**config.mk**
```make
export PLATFORM = asap7
export DESIGN_NAME = word_byte_serializer_flat
export DESIGN_NICKNAME = d
export VERILOG_FILES = /design/src/rtl/word_byte_serializer_if.sv /design/src/rtl/word_byte_serializer.sv /design/src/flat_wrapper.sv
export SDC_FILE = /design/constraint.sdc
export NUM_CORES = 1
export LEC_CHECK = 0
export BUFFER_PORTS_ARGS = -buffer_cell BUFx2_ASAP7_75t_R
export CORE_MARGIN = 1.5
export CORE_UTILIZATION = 45
export CORNER = BC
export CTS_CLUSTER_SIZE = 28
export DETAILED_ROUTE_END_ITERATION = 8
export GPL_TIMING_DRIVEN = 1
export PLACE_DENSITY = 0.63
export SLEW_MARGIN = 20
export SYNTH_ARGS = -nofsm -noshare
export SYNTH_HDL_FRONTEND = slang
export SYNTH_SLANG_ARGS = --single-unit
```
**constraint.sdc**
```tcl
# times in ps, capacitances in fF
create_clock -name clk -period 182 [get_ports clk]
set_input_delay 18.2 -clock clk [delete_from_list [all_inputs] [get_ports clk]]
set_output_delay 18.2 -clock clk [all_outputs]
set_load 2 [all_outputs]
```
**src/rtl/word_byte_serializer_if.sv**
```systemverilog
// Handshake bundle between a 32-bit word producer and a byte-stream consumer.
// The serializer takes the slave modport; whoever feeds it takes the master modport.
interface word_byte_serializer_if;
  logic [31:0] in_data;
  logic        in_valid;
  logic        in_ready;
  logic [7:0]  out_data;
  logic        out_valid;
  logic        out_ready;
  logic [1:0]  out_idx;
  logic        out_last;
  logic        busy;

  modport master (
    output in_data, in_valid, out_ready,
    input  in_ready, out_data, out_valid, out_idx, out_last, busy
  );

  modport slave (
    input  in_data, in_valid, out_ready,
    output in_ready, out_data, out_valid, out_idx, out_last, busy
  );
endinterface

```
**src/rtl/word_byte_serializer.sv**
```systemverilog
// Serializes 32-bit words into a byte stream, one byte per cycle.
// A one-word pending buffer lets back-to-back words flow without a bubble.
module word_byte_serializer #(
  parameter bit MSB_FIRST = 1'b1
) (
  input  logic                          clk,
  input  logic                          reset,
  word_byte_serializer_if.slave         bus
);

  typedef enum logic {IDLE, SEND} state_t;

  state_t      state_q, state_d;
  logic [31:0] cur_q, cur_d;
  logic [31:0] pend_q, pend_d;
  logic        pendV_q, pendV_d;
  logic [1:0]  cnt_q, cnt_d;

  logic        inXfer;
  logic        outXfer;
  logic [1:0]  byteSel;

  always_ff @(posedge clk) begin
    if (reset) begin
      state_q <= IDLE;
      cur_q   <= '0;
      pend_q  <= '0;
      pendV_q <= 1'b0;
      cnt_q   <= '0;
    end else begin
      state_q <= state_d;
      cur_q   <= cur_d;
      pend_q  <= pend_d;
      pendV_q <= pendV_d;
      cnt_q   <= cnt_d;
    end
  end

  assign inXfer  = bus.in_valid && !pendV_q;
  assign outXfer = (state_q == SEND) && bus.out_ready;

  always_comb begin
    state_d = state_q;
    cur_d   = cur_q;
    pend_d  = pend_q;
    pendV_d = pendV_q;
    cnt_d   = cnt_q;
    unique case (state_q)
      IDLE: begin
        if (inXfer) begin
          cur_d   = bus.in_data;
          cnt_d   = 2'd0;
          state_d = SEND;
        end
      end
      SEND: begin
        if (outXfer && cnt_q == 2'd3) begin
          // Word done: the pending word wins; otherwise a fresh word goes straight to cur.
          if (pendV_q) begin
            cur_d   = pend_q;
            pendV_d = 1'b0;
            cnt_d   = 2'd0;
          end else if (inXfer) begin
            cur_d = bus.in_data;
            cnt_d = 2'd0;
          end else begin
            state_d = IDLE;
          end
        end else begin
          if (outXfer) begin
            cnt_d = cnt_q + 2'd1;
          end
          if (inXfer) begin
            pend_d  = bus.in_data;
            pendV_d = 1'b1;
          end
        end
      end
      default: state_d = IDLE;
    endcase
  end

  assign byteSel = MSB_FIRST ? (2'd3 - cnt_q) : cnt_q;

  assign bus.in_ready  = !pendV_q;
  assign bus.out_valid = (state_q == SEND);
  assign bus.out_data  = cur_q[{byteSel, 3'b000} +: 8];
  assign bus.out_idx   = cnt_q;
  assign bus.out_last  = (state_q == SEND) && (cnt_q == 2'd3);
  assign bus.busy      = (state_q == SEND) || pendV_q;

endmodule

```
**src/flat_wrapper.sv**
```systemverilog
// flat-port wrapper written by rule: the top's interface ports become plain ports
module word_byte_serializer_flat 
#(
  parameter bit MSB_FIRST = 1'b1
)
  (clk, reset, bus_in_data, bus_in_valid, bus_out_ready, bus_in_ready, bus_out_data, bus_out_valid, bus_out_idx, bus_out_last, bus_busy);
  word_byte_serializer_if bus_i ();
  input  logic clk;
  input  logic reset;
  input wire logic [$bits(bus_i.in_data)-1:0] bus_in_data;
  input wire logic [$bits(bus_i.in_valid)-1:0] bus_in_valid;
  input wire logic [$bits(bus_i.out_ready)-1:0] bus_out_ready;
  output wire logic [$bits(bus_i.in_ready)-1:0] bus_in_ready;
  output wire logic [$bits(bus_i.out_data)-1:0] bus_out_data;
  output wire logic [$bits(bus_i.out_valid)-1:0] bus_out_valid;
  output wire logic [$bits(bus_i.out_idx)-1:0] bus_out_idx;
  output wire logic [$bits(bus_i.out_last)-1:0] bus_out_last;
  output wire logic [$bits(bus_i.busy)-1:0] bus_busy;
  assign bus_i.in_data = bus_in_data;
  assign bus_i.in_valid = bus_in_valid;
  assign bus_i.out_ready = bus_out_ready;
  assign bus_in_ready = bus_i.in_ready;
  assign bus_out_data = bus_i.out_data;
  assign bus_out_valid = bus_i.out_valid;
  assign bus_out_idx = bus_i.out_idx;
  assign bus_out_last = bus_i.out_last;
  assign bus_busy = bus_i.busy;
  word_byte_serializer #(.MSB_FIRST(MSB_FIRST)) u_core (.clk(clk), .reset(reset), .bus(bus_i));
endmodule
```
; Word-level counts from Yosys, hierarchy flattened
; Index checks and enable logic that the tools add are counted.
[op_classes]
n_addsub = 2
eq_ne = 3
n_shift = 1
muxes = 15
bitwise = 2
n_reduce_logical = 9
[ops]
columns = operator, n
row1 = 2-to-1 mux 32 bit, 3
row2 = one-hot mux 32 bit (2 select lines), 1
row3 = indexed part select 32 x 6 -> 8 bit, 1
row4 = 2-to-1 mux 2 bit, 4
row5 = 2-to-1 mux 1 bit, 5
row6 = logical AND 1 bit, 4
row7 = one-hot mux 2 bit (2 select lines), 1
row8 = "inequality test 3 bit, second input constant", 1
row9 = AND reduction 3 bit, 1
row10 = "adder 2 x 1 -> 2 bit, second input constant", 1
row11 = "== test 2 bit, second input constant", 1
row12 = "inequality test 2 bit, second input constant", 1
row13 = NOT 1 bit, 2
row14 = one-hot mux 1 bit (2 select lines), 1
row15 = AND reduction 2 bit, 1
row16 = nonzero test 2 bit, 1
row17 = "subtractor 2 bit, first input constant", 1
row18 = zero test 1 bit, 1
row19 = logical OR 1 bit, 1
[word_totals]
reg_bits = 68
output_inout_bits = 14
wordCells = 37

; Depth between registers and ports, before layout
; Gate-level depths: netlist of run 1.
[depth]
ltp_word = 6
depth_mapped = 7
depth_no_buf = 4

; Worst setup path before layout of run 1
; No wires, ideal clock.
[synth_path]
path_type = reg-to-reg
start = reg u_core.pendV_q
end = reg u_core.cur_q[16]
t_arrival_ps = 154.2
required_ps = 167.8
slack_ps = 13.6
path_stages_with_launch = 7
n_path_buf = 2
path_cell_list = DFFHQNx1 > BUFx6f > OR2x6 > BUFx2 > AO21x1 > OA211x2 > AOI211x1
[synth_between]
elab_chain_len = 6
[synth_rtl]
columns = item, line
row1 = "start, declared", word_byte_serializer.sv:16  ; logic pendV_q, pendV_d;
row2 = "start signal, assigned", word_byte_serializer.sv:34  ; pendV_q <= pendV_d;
row3 = zero test 1 bit, word_byte_serializer.sv:39  ; assign inXfer = bus.in_valid && !pendV_q;
row4 = logical AND 1 bit, word_byte_serializer.sv:39
row5 = 2-to-1 mux 32 bit, --
row6 = 2-to-1 mux 32 bit, word_byte_serializer.sv:59  ; if (pendV_q) begin
row7 = 2-to-1 mux 32 bit, word_byte_serializer.sv:57  ; if (outXfer && cnt_q == 2'd3) begin
row8 = one-hot mux 32 bit (2 select lines) *, word_byte_serializer.sv:48  ; unique case (state_q)
row9 = "end signal, assigned", word_byte_serializer.sv:32  ; cur_q <= cur_d;
row10 = "end, declared", word_byte_serializer.sv:14  ; logic [31:0] cur_q, cur_d;
; Mark *: on every way between the ends. The rest lies on a longest branch, timed or not. The select of a mux whose other input is x is not followed.
; A chain may end at the register's enable or synchronous reset.

; Worst setup path in the final report of run 1
[layout_path]
start = reg u_core.cnt_q[0] (netlist: u_core.bus.out_idx[0])
end = out bus_out_data[7]
[layout_between]
elab_chain_len = 2
[layout_rtl]
columns = item, line
row1 = "start, declared", word_byte_serializer.sv:17  ; logic [1:0] cnt_q, cnt_d;
row2 = "start signal, assigned", word_byte_serializer.sv:35  ; cnt_q <= cnt_d;
row3 = subtractor 2 bit, word_byte_serializer.sv:83  ; assign byteSel = MSB_FIRST ? (2'd3 - cnt_q) : cnt_q;
row4 = indexed part select 32 x 6 -> 8 bit, word_byte_serializer.sv:87  ; assign bus.out_data = cur_q[{byteSel, 3'b000} +: 8];
row5 = "end, declared", flat_wrapper.sv:14  ; output wire logic [$bits(bus_i.out_data)-1:0] bus_out_data;
; No other way between the ends.

==> results by stage, run 1 <==
Status:
- The run finished, with violations left.
- The checks that failed: setup timing.

STA:
- At the pin with the least slew margin, the transition time is about 64 ps.
- The setup-violating endpoint count in the final report is 10.
- The minimum clock period is about 200 ps.
- The maximum clock frequency is just under 5 GHz.
- The total negative slack for setup checks is -174 ps.
- The final hold violation count is 0.
- The post-route worst setup slack is -22.0 ps.
- Setup repair after global routing could not meet its margin everywhere.
- The worst path uses 112% of the clock period.
- The max-slew violation count came to 0.
- Clock skew on the completed layout was measured at roughly 3.0 ps.
- The final hold slack is between 3 and 4 ps.
- The relative slew slack is between 70% and 80%.

Drt:
- The final layout contains routed wiring with a total length of between 1 and 1.5 mm.
- Across all layers, the routed design uses just over 4,000 vias.
- The highest metal layer with signal wires is M5.
- The count of routing violations after the opening detailed-route iteration is 125.
- The number of antenna-violating nets in the routed design is 0.
- Dividing the detail-routed wire length by the instance count gives about 2.0 um.
- The DRC violation count after routing is 0.
- The routed length on M4 is approximately 76 um.
- In the routed layout, each cell is associated on average with a via count of 7.21.
- The number of iterations in the first detailed-routing pass is 3.
- Detailed routing placed a total of between 500 and 600 um of wire on M3.
- In the final routing, the length of wire on M2 measures 461 um.

Layout:
- The number of nets in the layout is 528.
- The post-route netlist has between 40% and 50% of its cells at a drive strength greater than 1.
- The number of standard cells in the final layout excluding fillers is approximately 580.
- The repair_antennas step left the layout with diodes totalling 0.
- The post-layout instance area is roughly 65 um^2.
- In the final layout, the multi-input gates occupy roughly 31 um^2.
- Compared with the post-synthesis result, the final layout area differs by 16.9%.
- Fill cells in the final layout number between 600 and 700.
- The utilization of the core after routing is a little over half.
- Across the whole layout, storage elements account for 19.8 um^2.

Clocking:
- Clock-pin slew was measured on the worst setup and hold paths at ~17 ps.
- The clock insertion delay at the later pin of the skew report is 48 ps.
- The maximum clock path buffer count is 2.
- The clock tree from TritonCTS is built.
- The number of buffers created by CTS is 9.
- The root buffer cell is BUFx4.
- The number of sinks handled by clock tree synthesis is between 60 and 70.
- The number of levels the H-tree was split into is 3.

Power and ir drop:
- The power density of the placed cells is between 20,000 and 25,000 nW/um^2.
- The maximum vdd drop is approximately 0.012 V.
- The leakage power of the design is approximately 39 nW.

Die:
- The die span in y is 14.1 um.
- For this configuration, the core starts out at a cell density of between 40% and 50%.
- The area enclosed by the die boundary is a little under 200 um^2.
- The horizontal die dimension is 14.1 um.
- The core region is approximately 120 um^2.
- The number of cell rows is 40.
- For this design the top-level I/O count stands at 50.

Place:
- Summed over all nets, the half-perimeter wirelength after detailed placement is 751 um.
- The number of cells after detailed placement is 518.
- The count of buffers from port buffering is 49.
- The cell area reported after detailed placement is roughly 59 um^2.
- The weighted congestion at the end of routability-driven global placement is roughly 0.52.

Synth:
- The proportion of register bits with asynchronous set or reset after synthesis is 0%.
- Dividing the synthesized area by the synthesized cell count gives 0.134 um^2.
- The number of warnings issued by yosys is 1.
- Of the post-synthesis cell area, the dominant cell type holds 35.9%.
- The commonest cells after synthesis are OA211x2 (73), DFFHQNx1 (68), NAND2x1 (44).
- The cell with the most instances after synthesis is OA211x2.
- Summing the sequential cell areas from Yosys gives a little over a third of the chip area.
- The synthesized design contains 68 register bits.
- The synthesized netlist net count is around 450.
- The post-synthesis cell type with the largest combined area is DFFHQNx1.
- The predominant post-synthesis flop cell is DFFHQNx1.
- By area the synthesized netlist is led by DFFHQNx1 (36%), OA211x2 (15%), AOI211x1 (10%), NAND2x1 (7.0%), AO21x1 (6.6%).
- After synthesis, the netlist uses 24 different library cells.
- The cell count after synthesis is 411.
- The netlist area before placement is between 50 and 60 um^2.

Setup path:
- On the critical path the largest part of the delay comes from flip-flops.
- The largest single stage delay on the critical path is about 48 ps.
- STA classifies the critical path endpoint as an output port.
- The maximum fanout along the worst path is 13.
- The number of buffers and inverters on the critical path is 2.
- For the worst setup path, the data arrival time is ~190 ps.
- Traced cell by cell, the critical path runs through BUFx3 > OA211x2 > AO21x1 > BUFx2.
- The category of the critical setup timing path is register to output port.
- For the worst setup path, the data required time is ~160 ps.
- The startpoint type of the worst setup path is a register.
- On the critical path, the stage with the largest delay is an instance of DFFHQNx1.

Global routing:
- The first global-routing pass estimated between 1.5 and 2 mm of wire.
- Across every metal layer, demand over resource in global routing totals between 7 and 8%.
- The via count of the first global-routing pass is a little under 4,000.
- The pin count of the biggest net entering global routing is 36.
- The total overflow left after global routing is 0.

Min path:
- The class of the tightest hold or removal check is input port to register.

Job:
- The number of max-cap violations is 0.
==> final cells by class <==
type | count | area share (%)
Timing Repair Buffer | 113 | 14.5
Sequential cell | 68 | 30.7
Multi-Input combinational cell | 286 | 47.5
Tap cell | 80 | 3.61
Clock buffer | 15 | 2.73
Inverter | 14 | 0.993
==> through the flow <==
stage / total power [W] / setup WS, ps
2_1_floorplan: 0.00101 / 13.6
3_3_place_gp: 0.00106 / 6.49
5_1_grt: 0.00155 / -26.3
6_report: 0.00151 / -22.0
4_1_cts: 0.00151 / -20.1
3_5_place_dp: 0.00107 / 6.10
==> flip-flops by register name (all words and copies together), names as in the netlist <==
signal                count
u_core.cur_q             32
u_core.bus.out_valid      1
u_core.bus.out_idx        2
u_core.pendV_q            1
u_core.pend_q            32
==> power by group <==
group,internal [W],total [W],switching [W]
clock network,0.000232,0.000434,0.000203
logic,0.000199,0.000374,0.000175
registers,0.000648,0.000702,0.0000531
==> per-layer routing <==
metal  track usage, %  vias to the layer above
M7                  0                        -
M6                  0                        0
M5               2.67                        0
M4               2.20                       42
M3               13.8                      185
M2               16.1                     2278
M1                  -                     1646
==> kinds of logic (layout without fill, tap and decap cells) <==
| family | after synthesis | after routing | share of synthesized area [%] |
|---|---|---|---|
| xor gates and xnor gates | 1 | 1 | 0.290 |
| DFF | 68 | 68 | 35.9 |
| and+or+nand+nor | 122 | 122 | 19.6 |
| AOI/OAI and AO/OA | 162 | 163 | 35.5 |
| buffers and inverters | 58 | 142 | 8.76 |
==> worst reg2reg max path, stage by stage (launching register included) <==
cell and delay, ps:
DFFHQNx1 49, BUFx3 19, NOR2x2 11, AO211x2 22
BUFx6f 20, NAND2x1 32, OA211x2 21
==> path summary, 6_finish.rpt <==
kind,startpoint,to,slack [ps],cells past startpoint
max,u_core.bus.out_idx[0]$_SDFFE_PP0P_,bus_out_data[7],-22,4
min,bus_in_data[12],u_core.pend_q[12]$_SDFFE_PP0P_,3,3
max reg2reg,u_core.bus.out_idx[0]$_SDFFE_PP0P_,u_core.pend_q[8]$_SDFFE_PP0P_,0.2,6
min reg2reg,u_core.cur_q[17]$_SDFFE_PP0P_,u_core.cur_q[17]$_SDFFE_PP0P_,43,1
==> cells in the final DEF (no fill, tap or decap) <==
master and n:
AND3x1 32, AO21x1 42, AO21x2 2, AOI21x1 1, OR3x1 1, OA211x2 73, AOI211x1 32, NAND2x1 44
AO211x2 1, DFFHQNx1 68, INVx1 12, OAI21x1 9, BUFx2 78, AND2x2 2, XNOR2x2 1, OR2x2 9
BUFx12 2, BUFx6f 10, NOR2x2 1, BUFx3 27, BUFx4f 2, INVx2 2, BUFx4 9, AO32x1 2
NOR2x1 32, OR2x6 1, OA21x2 1
==> what timing repair did <==
item,4_1_cts,5_1_grt
pin swaps,60,4
hold buffers,35,0
endpoints found under the setup margin,10,43
hold endpoints to repair,33,0
setup buffers,4,1
gates cloned,2,1
resized for setup,16,1
(Power assumes the default switching activity.)
==> run 2: changes to the inputs <==
--- a/config.mk
+++ b/config.mk
@@ -7,12 +7,12 @@
 export LEC_CHECK = 0
 export BUFFER_PORTS_ARGS = -buffer_cell BUFx2_ASAP7_75t_R
 export CORE_MARGIN = 1.5
-export CORE_UTILIZATION = 45
+export CORE_UTILIZATION = 30
 export CORNER = BC
 export CTS_CLUSTER_SIZE = 28
 export DETAILED_ROUTE_END_ITERATION = 8
 export GPL_TIMING_DRIVEN = 1
-export PLACE_DENSITY = 0.63
+export PLACE_DENSITY = 0.46
 export SLEW_MARGIN = 20
 export SYNTH_ARGS = -nofsm -noshare
 export SYNTH_HDL_FRONTEND = slang
==> run 2 against run 1 <==
Compared with the run above: the flow still finishes with violations (setup timing); clock skew shrank 0.16 ps; largest power group unchanged; critical path type unchanged; combinational power grew 1%; global-route usage shrank 1.5 points; critical endpoint is now bus_out_data[5]; non-clock buffer count grew 6; worst hold slack gained 0.45 ps; final area grew 1.7%; sequential power is essentially flat; register-to-register slack gained 3 ps; first-iteration DRC count shrank 36%; clock power shrank 0.9%.
==> results by stage, run 2 (synthesis gave the netlist of run 1 again) <==
STA:
- The minimum clock period was 205 ps (+1.13 ps).
- The max-slew violation count is 0 (unchanged).
- The final hold violation count is 0 (unchanged).
- The relative slew slack is 79.0% (-0.98 points).
- The maximum clock frequency is 4.88 GHz (-0.55%).
- The setup clock skew after layout came to 2.79 ps (-0.160 ps).
- The setup-violating endpoint count in the final report came to 8 (-2).
- The final period utilization was 113% (+0.62 points).
- The post-route worst setup slack is -23.1 ps (-1.13 ps).
- The slew at the pin with the worst max-slew slack is 67.3 ps (+3.13 ps).
- Setup repair after global routing could not meet its margin everywhere.

Setup path:
- The worst setup path is launched from a register.
- The maximum fanout along the worst path is 10 (-3).
- The critical path in this run is classified as register to output port.
- STA classifies the critical path endpoint as an output port.
- The signal arrival time at the worst endpoint came to 187 ps (about the same).
- The required time at the worst-slack endpoint came to 164 ps (about the same).

Global routing:
- The total global routing track utilization is 5.61% (-1.5 points).
- The global routing M2 resource utilization came to 11.8% (-4.2 points).
- The wire length of the first global-routing pass is 2.00 mm (+9.2%).
- The most used routing layer in global routing is M2.
- The pin count of the biggest net entering global routing is 40 (+11%).
- The M4 routing resource usage after global routing is 2.28% (+0.079 points).
- The overall overflow remaining after global route came to 0 (unchanged).
- The via count of the first global-routing pass is 4,073 (+5.8%).
- The fraction of M3 tracks used by global routing was 11.2% (-2.6 points).

Power and ir drop:
- The power density of the placed cells was 23,000 nW/um^2 (-1.7%).
- The relative contribution of combinational cells to total power is 25.0% (+0.3 points).
- The switching portion of total power is 28.4% (-0.12 points).
- The leakage power of the design is 39.3 nW (+1.8%).
- The maximum vdd drop is 0.00632 V (-48%).
- The fraction of power consumed by the clock network is 28.5% (-0.3 points).
- The post-route total power is 0.00151 W (about the same).
- The switching power summed over all nets was 0.000429 W (-0.45%).
- The sequential share of power came to 46.5% (about the same).
- The internal portion of total power came to 0.00108 W (+0.12%).

Die:
- The number of cell rows is 49 (+23%).
- The area enclosed by the die boundary came to 275 um^2 (+39%).
- The core footprint came to 179 um^2 (+50%).
- The horizontal die dimension is 16.6 um (+18%).
- The initial core utilization is 30.8% (-15 points).
- The number of ports placed on the die boundary was 50 (unchanged).
- The die span in y is 16.6 um (+18%).

Layout:
- The number of standard cells in the final layout excluding fillers came to 600 (+4.2%).
- The number of nets in the layout is 534 (+1.1%).
- The number of antenna diodes is 0 (unchanged).
- The post-layout instance area is 65.7 um^2 (+1.7%).
- In the layout the commonest cells are BUFx2 (84), OA211x2 (73), DFFHQNx1 (67).
- From synthesis to final layout, the design area changed by 18.9%.
- The utilization of the core after routing is 36.7% (-17 points).
- The share of cells above drive strength 1 is 45.4% (+0.86 points).
- The commonest non-fill, non-tap cell in the layout is BUFx2.

Drt:
- The wire length per cell was 2.13 um (+7.3%).
- The average vias per placed instance is 6.82 (-5.4%).
- The total number of vias is 4,090 (-1.5%).
- The number of iterations in the first detailed-routing pass is 3 (unchanged).
- The M3 layer wire length in the routed design is 625 um (+11%).
- The total wire length is 1.28 mm (+12%).
- The routed length on M4 is 65 um (-14%).
- The detailed-routing wirelength on M2 is 539 um (+17%).
- The DRC violation count after routing came to 0 (unchanged).
- The number of antenna-violating nets in the routed design is 0 (unchanged).
- The count of routing violations after the opening detailed-route iteration came to 80 (-36%).

Place:
- The weighted congestion at the end of routability-driven global placement was 0.551 (+5.2%).
- The placement-stage worst setup slack is 4.65 ps (-1.45 ps).
- The cell area reported after detailed placement came to 60.0 um^2 (+1.3%).
- The count of buffers from port buffering came to 49 (unchanged).
- The HPWL reported at the end of detailed placement came to 853 um (+14%).
- The number of cells after detailed placement is 538 (+3.9%).

Clocking:
- The number of sinks handled by clock tree synthesis is 68 (unchanged).
- The number of buffers created by CTS is 9 (unchanged).
- The clock tree from TritonCTS is built.
- The clock transition time at the flip-flop clock pins of the worst setup and hold paths is 16 ps (about the same).
- The number of levels the H-tree was split into was 3 (unchanged).
- The maximum clock path buffer count came to 2 (unchanged).
- The clock insertion delay at the later pin of the skew report is 47 ps (about the same).
- The root buffer cell is BUFx4.

Status:
- The run finished, with violations left.
- The final reports fail on setup timing.

Min path:
- The class of the tightest hold or removal check is input port to register.

Job:
- The number of max-cap violations is 0 (unchanged).
-- run 2: per-layer routing --
layer  part of all wire [%]  up-vias
M1                        -     1658
M2                       42     2271
M3                       49      123
M4                      5.1       38
M5                      3.9        0
M6                        0        0
M7                        0        -
-- run 2: through the flow --
step,hold slack (ps),setup TNS (ps)
after floorplan,12.9,0
after global placement,30.9,0
after detailed placement,31.0,0
after CTS,1.59,-190
after global routing,0.00855,-246
final,3.64,-170
-- run 2: layout make-up --
type | count | area, um^2
well taps | 98 | 2.86
fillers | 928 | 114
flip-flops and latches | 68 | 19.8
multi-input cells | 286 | 30.7
repair buffers | 119 | 9.89
clock buffers | 15 | 1.76
inverters | 14 | 0.671
-- run 2: path summary, 6_finish.rpt --
kind | start | endpoint | slack, ps | depth (start not counted)
hold reg to reg | u_core.cur_q[16]$_SDFFE_PP0P_ | u_core.cur_q[16]$_SDFFE_PP0P_ | 43 | 1
setup / recovery | u_core.bus.out_idx[0]$_SDFFE_PP0P_ | bus_out_data[5] | -23 | 5
hold / removal | bus_in_data[0] | u_core.pend_q[0]$_SDFFE_PP0P_ | 4 | 3
setup reg to reg | u_core.bus.out_idx[0]$_SDFFE_PP0P_ | u_core.pend_q[14]$_SDFFE_PP0P_ | 3 | 6
-- run 2: power groups by stage --
stage          Combinational, W  Sequential, W  Clock, W
2_1_floorplan          0.000296       0.000713         0
3_3_place_gp           0.000349       0.000721         0
3_5_place_dp           0.000350       0.000721         0
4_1_cts                0.000374       0.000702  0.000440
5_1_grt                0.000399       0.000705  0.000456
6_report               0.000378       0.000701  0.000430
-- run 2: repair_timing --
item | 4_1_cts | 5_1_grt
endpoints found under the setup margin | 11 | 43
setup buffers | 3 | 0
pin swaps | 49 | 2
cloned | 0 | 2
endpoints found under the hold margin | 41 | 7
hold buffers | 35 | 7
gates resized for setup | 13 | 9
-- run 2: critical path, cell delays in order, from the launching register on --
cell,delay (ps)
DFFHQNx2,50
BUFx6f,20
NAND2x1,7
OA211x2,27
AO21x1,17
BUFx2,16
==> run 3: changes to the inputs <==
--- a/config.mk
+++ b/config.mk
@@ -6,13 +6,13 @@
 export NUM_CORES = 1
 export LEC_CHECK = 0
 export BUFFER_PORTS_ARGS = -buffer_cell BUFx2_ASAP7_75t_R
-export CORE_MARGIN = 1.5
-export CORE_UTILIZATION = 30
+export CORE_MARGIN = 1
+export CORE_UTILIZATION = 55
 export CORNER = BC
 export CTS_CLUSTER_SIZE = 28
 export DETAILED_ROUTE_END_ITERATION = 8
 export GPL_TIMING_DRIVEN = 1
-export PLACE_DENSITY = 0.46
+export PLACE_DENSITY = 0.74
 export SLEW_MARGIN = 20
 export SYNTH_ARGS = -nofsm -noshare
 export SYNTH_HDL_FRONTEND = slang
==> run 3 against run 2 <==
Compared with the run above: clock skew increased by 1.3 ps; clock power fell by 26%; highest routed layer unchanged; wire length fell by 14%; the flow still finishes with violations (setup timing); total power shrank 7.4%; largest cell class unchanged; worst hold slack about the same; non-clock buffer count decreased by 4; global-route usage up 3.5 points.
==> results by stage, run 3 (synthesis gave the netlist of run 1 again) <==
Place:
- The weighted congestion at the end of routability-driven global placement came to 0.550 (about the same).
- The HPWL reported at the end of detailed placement is 694 um (-19%).
- The count of buffers from port buffering is 49 (unchanged).
- The cell area reported after detailed placement came to 58.8 um^2 (-2.1%).
- The placement-stage worst setup slack was 3.52 ps (-1.13 ps).

STA:
- The final period utilization is 112% (-1.1 points).
- The post-route worst setup slack is -21.0 ps (+2.09 ps).
- The slew at the pin with the worst max-slew slack is 58.3 ps (-9.02 ps).
- The final hold slack is 3.68 ps (+0.0404 ps).
- Setup repair after global routing could not meet its margin everywhere.
- The max-slew violation count is 0 (unchanged).
- The maximum clock frequency is 4.93 GHz (+1.0%).
- The total negative slack for setup checks is -165 ps (+5.31 ps).
- The relative slew slack is 81.8% (+2.8 points).
- The setup-violating endpoint count in the final report came to 14 (+6).
- The setup clock skew after layout came to 4.04 ps (+1.25 ps).
- The minimum clock period is 203 ps (-2.09 ps).
- The final hold violation count came to 0 (unchanged).

Setup path:
- The capture point of the critical path is bus_out_data[5].
- The worst reg2reg path startpoint is u_core.bus.out_idx[0]$_SDFFE_PP0P_.
- The cell depth of the worst setup path is 6 (+1).
- The first element of the critical path is u_core.bus.out_idx[0]$_SDFFE_PP0P_.
- The worst-case register-to-register setup slack was -0.8 ps (-4 ps).
- The kind of capture point of the worst setup path is an output port.
- The capture instance of the worst register-to-register path is u_core.pend_q[17]$_SDFFE_PP0P_.
- The signal arrival time at the worst endpoint is 185 ps (-2 ps).
- The depth of the worst register-to-register path is 7 (+1).
- The required time at the worst-slack endpoint came to 164 ps (about the same).
- The maximum fanout along the worst path is 6 (-4).
- The kind of cell adding the most delay to the critical path is flip-flops.
- The critical path in this run is classified as register to output port.
- The dominant cell type by count on the critical path is BUFx6f.
- Among all stages on the critical path, the largest delay is contributed by DFFHQNx1.
- The signal on the critical path passes through BUFx6f > BUFx6f > OR2x2 > OAI21x1 > AO21x1 > BUFx3.
- The startpoint type of the worst setup path is a register.
- The combined buffer and inverter count along the critical path came to 3 (+1).
- The highest cell delay on the worst timing path was 51 ps (about the same).

Drt:
- The wire length per cell was 1.94 um (-9.3%).
- The routed length on M4 came to 78 um (+20%).
- The DRC violation count after routing was 0 (unchanged).
- The M3 layer wire length in the routed design came to 561 um (-10%).
- The detailed-routing wirelength on M2 is 430 um (-20%).
- The total number of vias is 4,147 (+1.4%).
- The number of iterations in the first detailed-routing pass is 4 (+1).
- The number of antenna-violating nets in the routed design was 0 (unchanged).
- The total wire length is 1.11 mm (-14%).
- The average vias per placed instance was 7.26 (+6.5%).
- The count of routing violations after the opening detailed-route iteration is 96 (+20%).

Die:
- The area enclosed by the die boundary came to 145 um^2 (-47%).
- The horizontal die dimension is 12.0 um (-27%).
- The number of ports placed on the die boundary was 50 (unchanged).
- The number of cell rows is 36 (-27%).
- The die span in y is 12.0 um (-27%).
- The core footprint is 97.1 um^2 (-46%).
- The initial core utilization is 56.9% (+26 points).

Layout:
- The number of antenna diodes is 0 (unchanged).
- The post-layout instance area is 64.5 um^2 (-1.9%).
- The number of nets in the layout is 531 (-0.56%).
- The number of filler cells placed in the layout is 519 (-44%).
- From synthesis to final layout, the design area changed by 16.6%.
- The share of cells above drive strength 1 is 45.1% (-0.33 points).
- The commonest non-fill, non-tap cell in the layout is BUFx2.
- The library cells used most frequently in the layout, excluding fill and tap cells, are BUFx2 (89), OA211x2 (73), DFFHQNx1 (67).

Min path:
- The class of the tightest hold or removal check is input port to register.

Clocking:
- The number of levels the H-tree was split into is 3 (unchanged).
- The clock insertion delay at the later pin of the skew report is 46 ps (about the same).
- The maximum clock path buffer count came to 2 (unchanged).
- The number of buffers created by CTS came to 9 (unchanged).
- The clock transition time at the flip-flop clock pins of the worst setup and hold paths is 25 ps (+9 ps).
- The number of sinks handled by clock tree synthesis is 68 (unchanged).
- TritonCTS built the clock tree.
- The root buffer cell is BUFx2.

Global routing:
- The wire length of the first global-routing pass is 1.78 mm (-11%).
- The pin count of the biggest net entering global routing is 36 (-10%).
- The total global routing track utilization is 9.08% (+3.5 points).
- The overall overflow remaining after global route is 0 (unchanged).
- The via count of the first global-routing pass is 3,932 (-3.5%).

Power and ir drop:
- The maximum vdd drop is 0.00674 V (+6.8%).
- The power density of the placed cells is 21,700 nW/um^2 (-5.6%).
- The leakage power of the design is 38.8 nW (-1.1%).

Status:
- The flow ran to the end, but the final reports show violations.
- The checks that failed: setup timing.

Job:
- The number of max-cap violations is 0 (unchanged).
run 3: power by group:
part,total (W),leakage (nW),internal [W],switching (W)
combinational,0.000378,27.0,0.000202,0.000176
clock,0.000320,0.788,0.000122,0.000198
sequential,0.000699,11.1,0.000646,0.0000534
total,0.00140,38.8,0.000969,0.000428
run 3: area by class of cell:
class | instances | area (um^2) | share of cell area [%]
multi-input cells | 287 | 30.9 | 47.9
flip-flops and latches | 68 | 19.8 | 30.8
repair buffers | 115 | 9.81 | 15.2
well taps | 72 | 2.10 | 3.26
clock buffers | 14 | 1.15 | 1.79
inverters | 14 | 0.642 | 0.995
clock inverters | 1 | 0.0729 | 0.113
run 3: how the worst min path moves through the flow:
stage	from	to	slack [ps]	cells past startpoint
5_1_grt	bus_in_data[29]	u_core.pend_q[29]$_SDFFE_PP0P_	0.09	3
4_1_cts	bus_out_ready	u_core.bus.out_valid$_SDFF_PP0_	0.5	3
6_report	bus_in_data[28]	u_core.pend_q[28]$_SDFFE_PP0P_	4	3
2_1_floorplan	reset	u_core.bus.out_valid$_SDFF_PP0_	13	1
3_5_place_dp	reset	u_core.bus.out_valid$_SDFF_PP0_	31	2
3_3_place_gp	reset	u_core.bus.out_valid$_SDFF_PP0_	30	2
run 3: metrics by stage:
stage | utilization [%] | power (W) | instances
2_1_floorplan | - | 0.00101 | 411
3_3_place_gp | 60.5 | 0.00106 | 507
3_5_place_dp | 60.5 | 0.00106 | 507
4_1_cts | 65.2 | 0.00139 | 562
5_1_grt | 66.4 | 0.00144 | 571
6_report | 66.4 | 0.00140 | 571
run 3: metal layers:
metal / up-vias / track usage [%] / part of all wire (%)
M3: 200 / 18.7 / 51
M7: - / 0 / 0
M5: 0 / 3.28 / 3.1
M1: 1654 / - / -
M6: 0 / 0 / 0
M2: 2254 / 20.1 / 39
M4: 39 / 2.06 / 7.1
run 3: worst min-delay path, delay by kind of cell:
family,cells,cell delay [ps]
buffers and inverters,2,24
AOI/OAI and AO/OA,1,21
run 3: repair_timing:
item	4_1_cts	5_1_grt
gates cloned	2	3
pin swaps	64	3
gates resized for setup	16	8
setup buffers	4	2
setup endpoints to repair	11	53
hold endpoints to repair	34	4
hold buffers	34	4
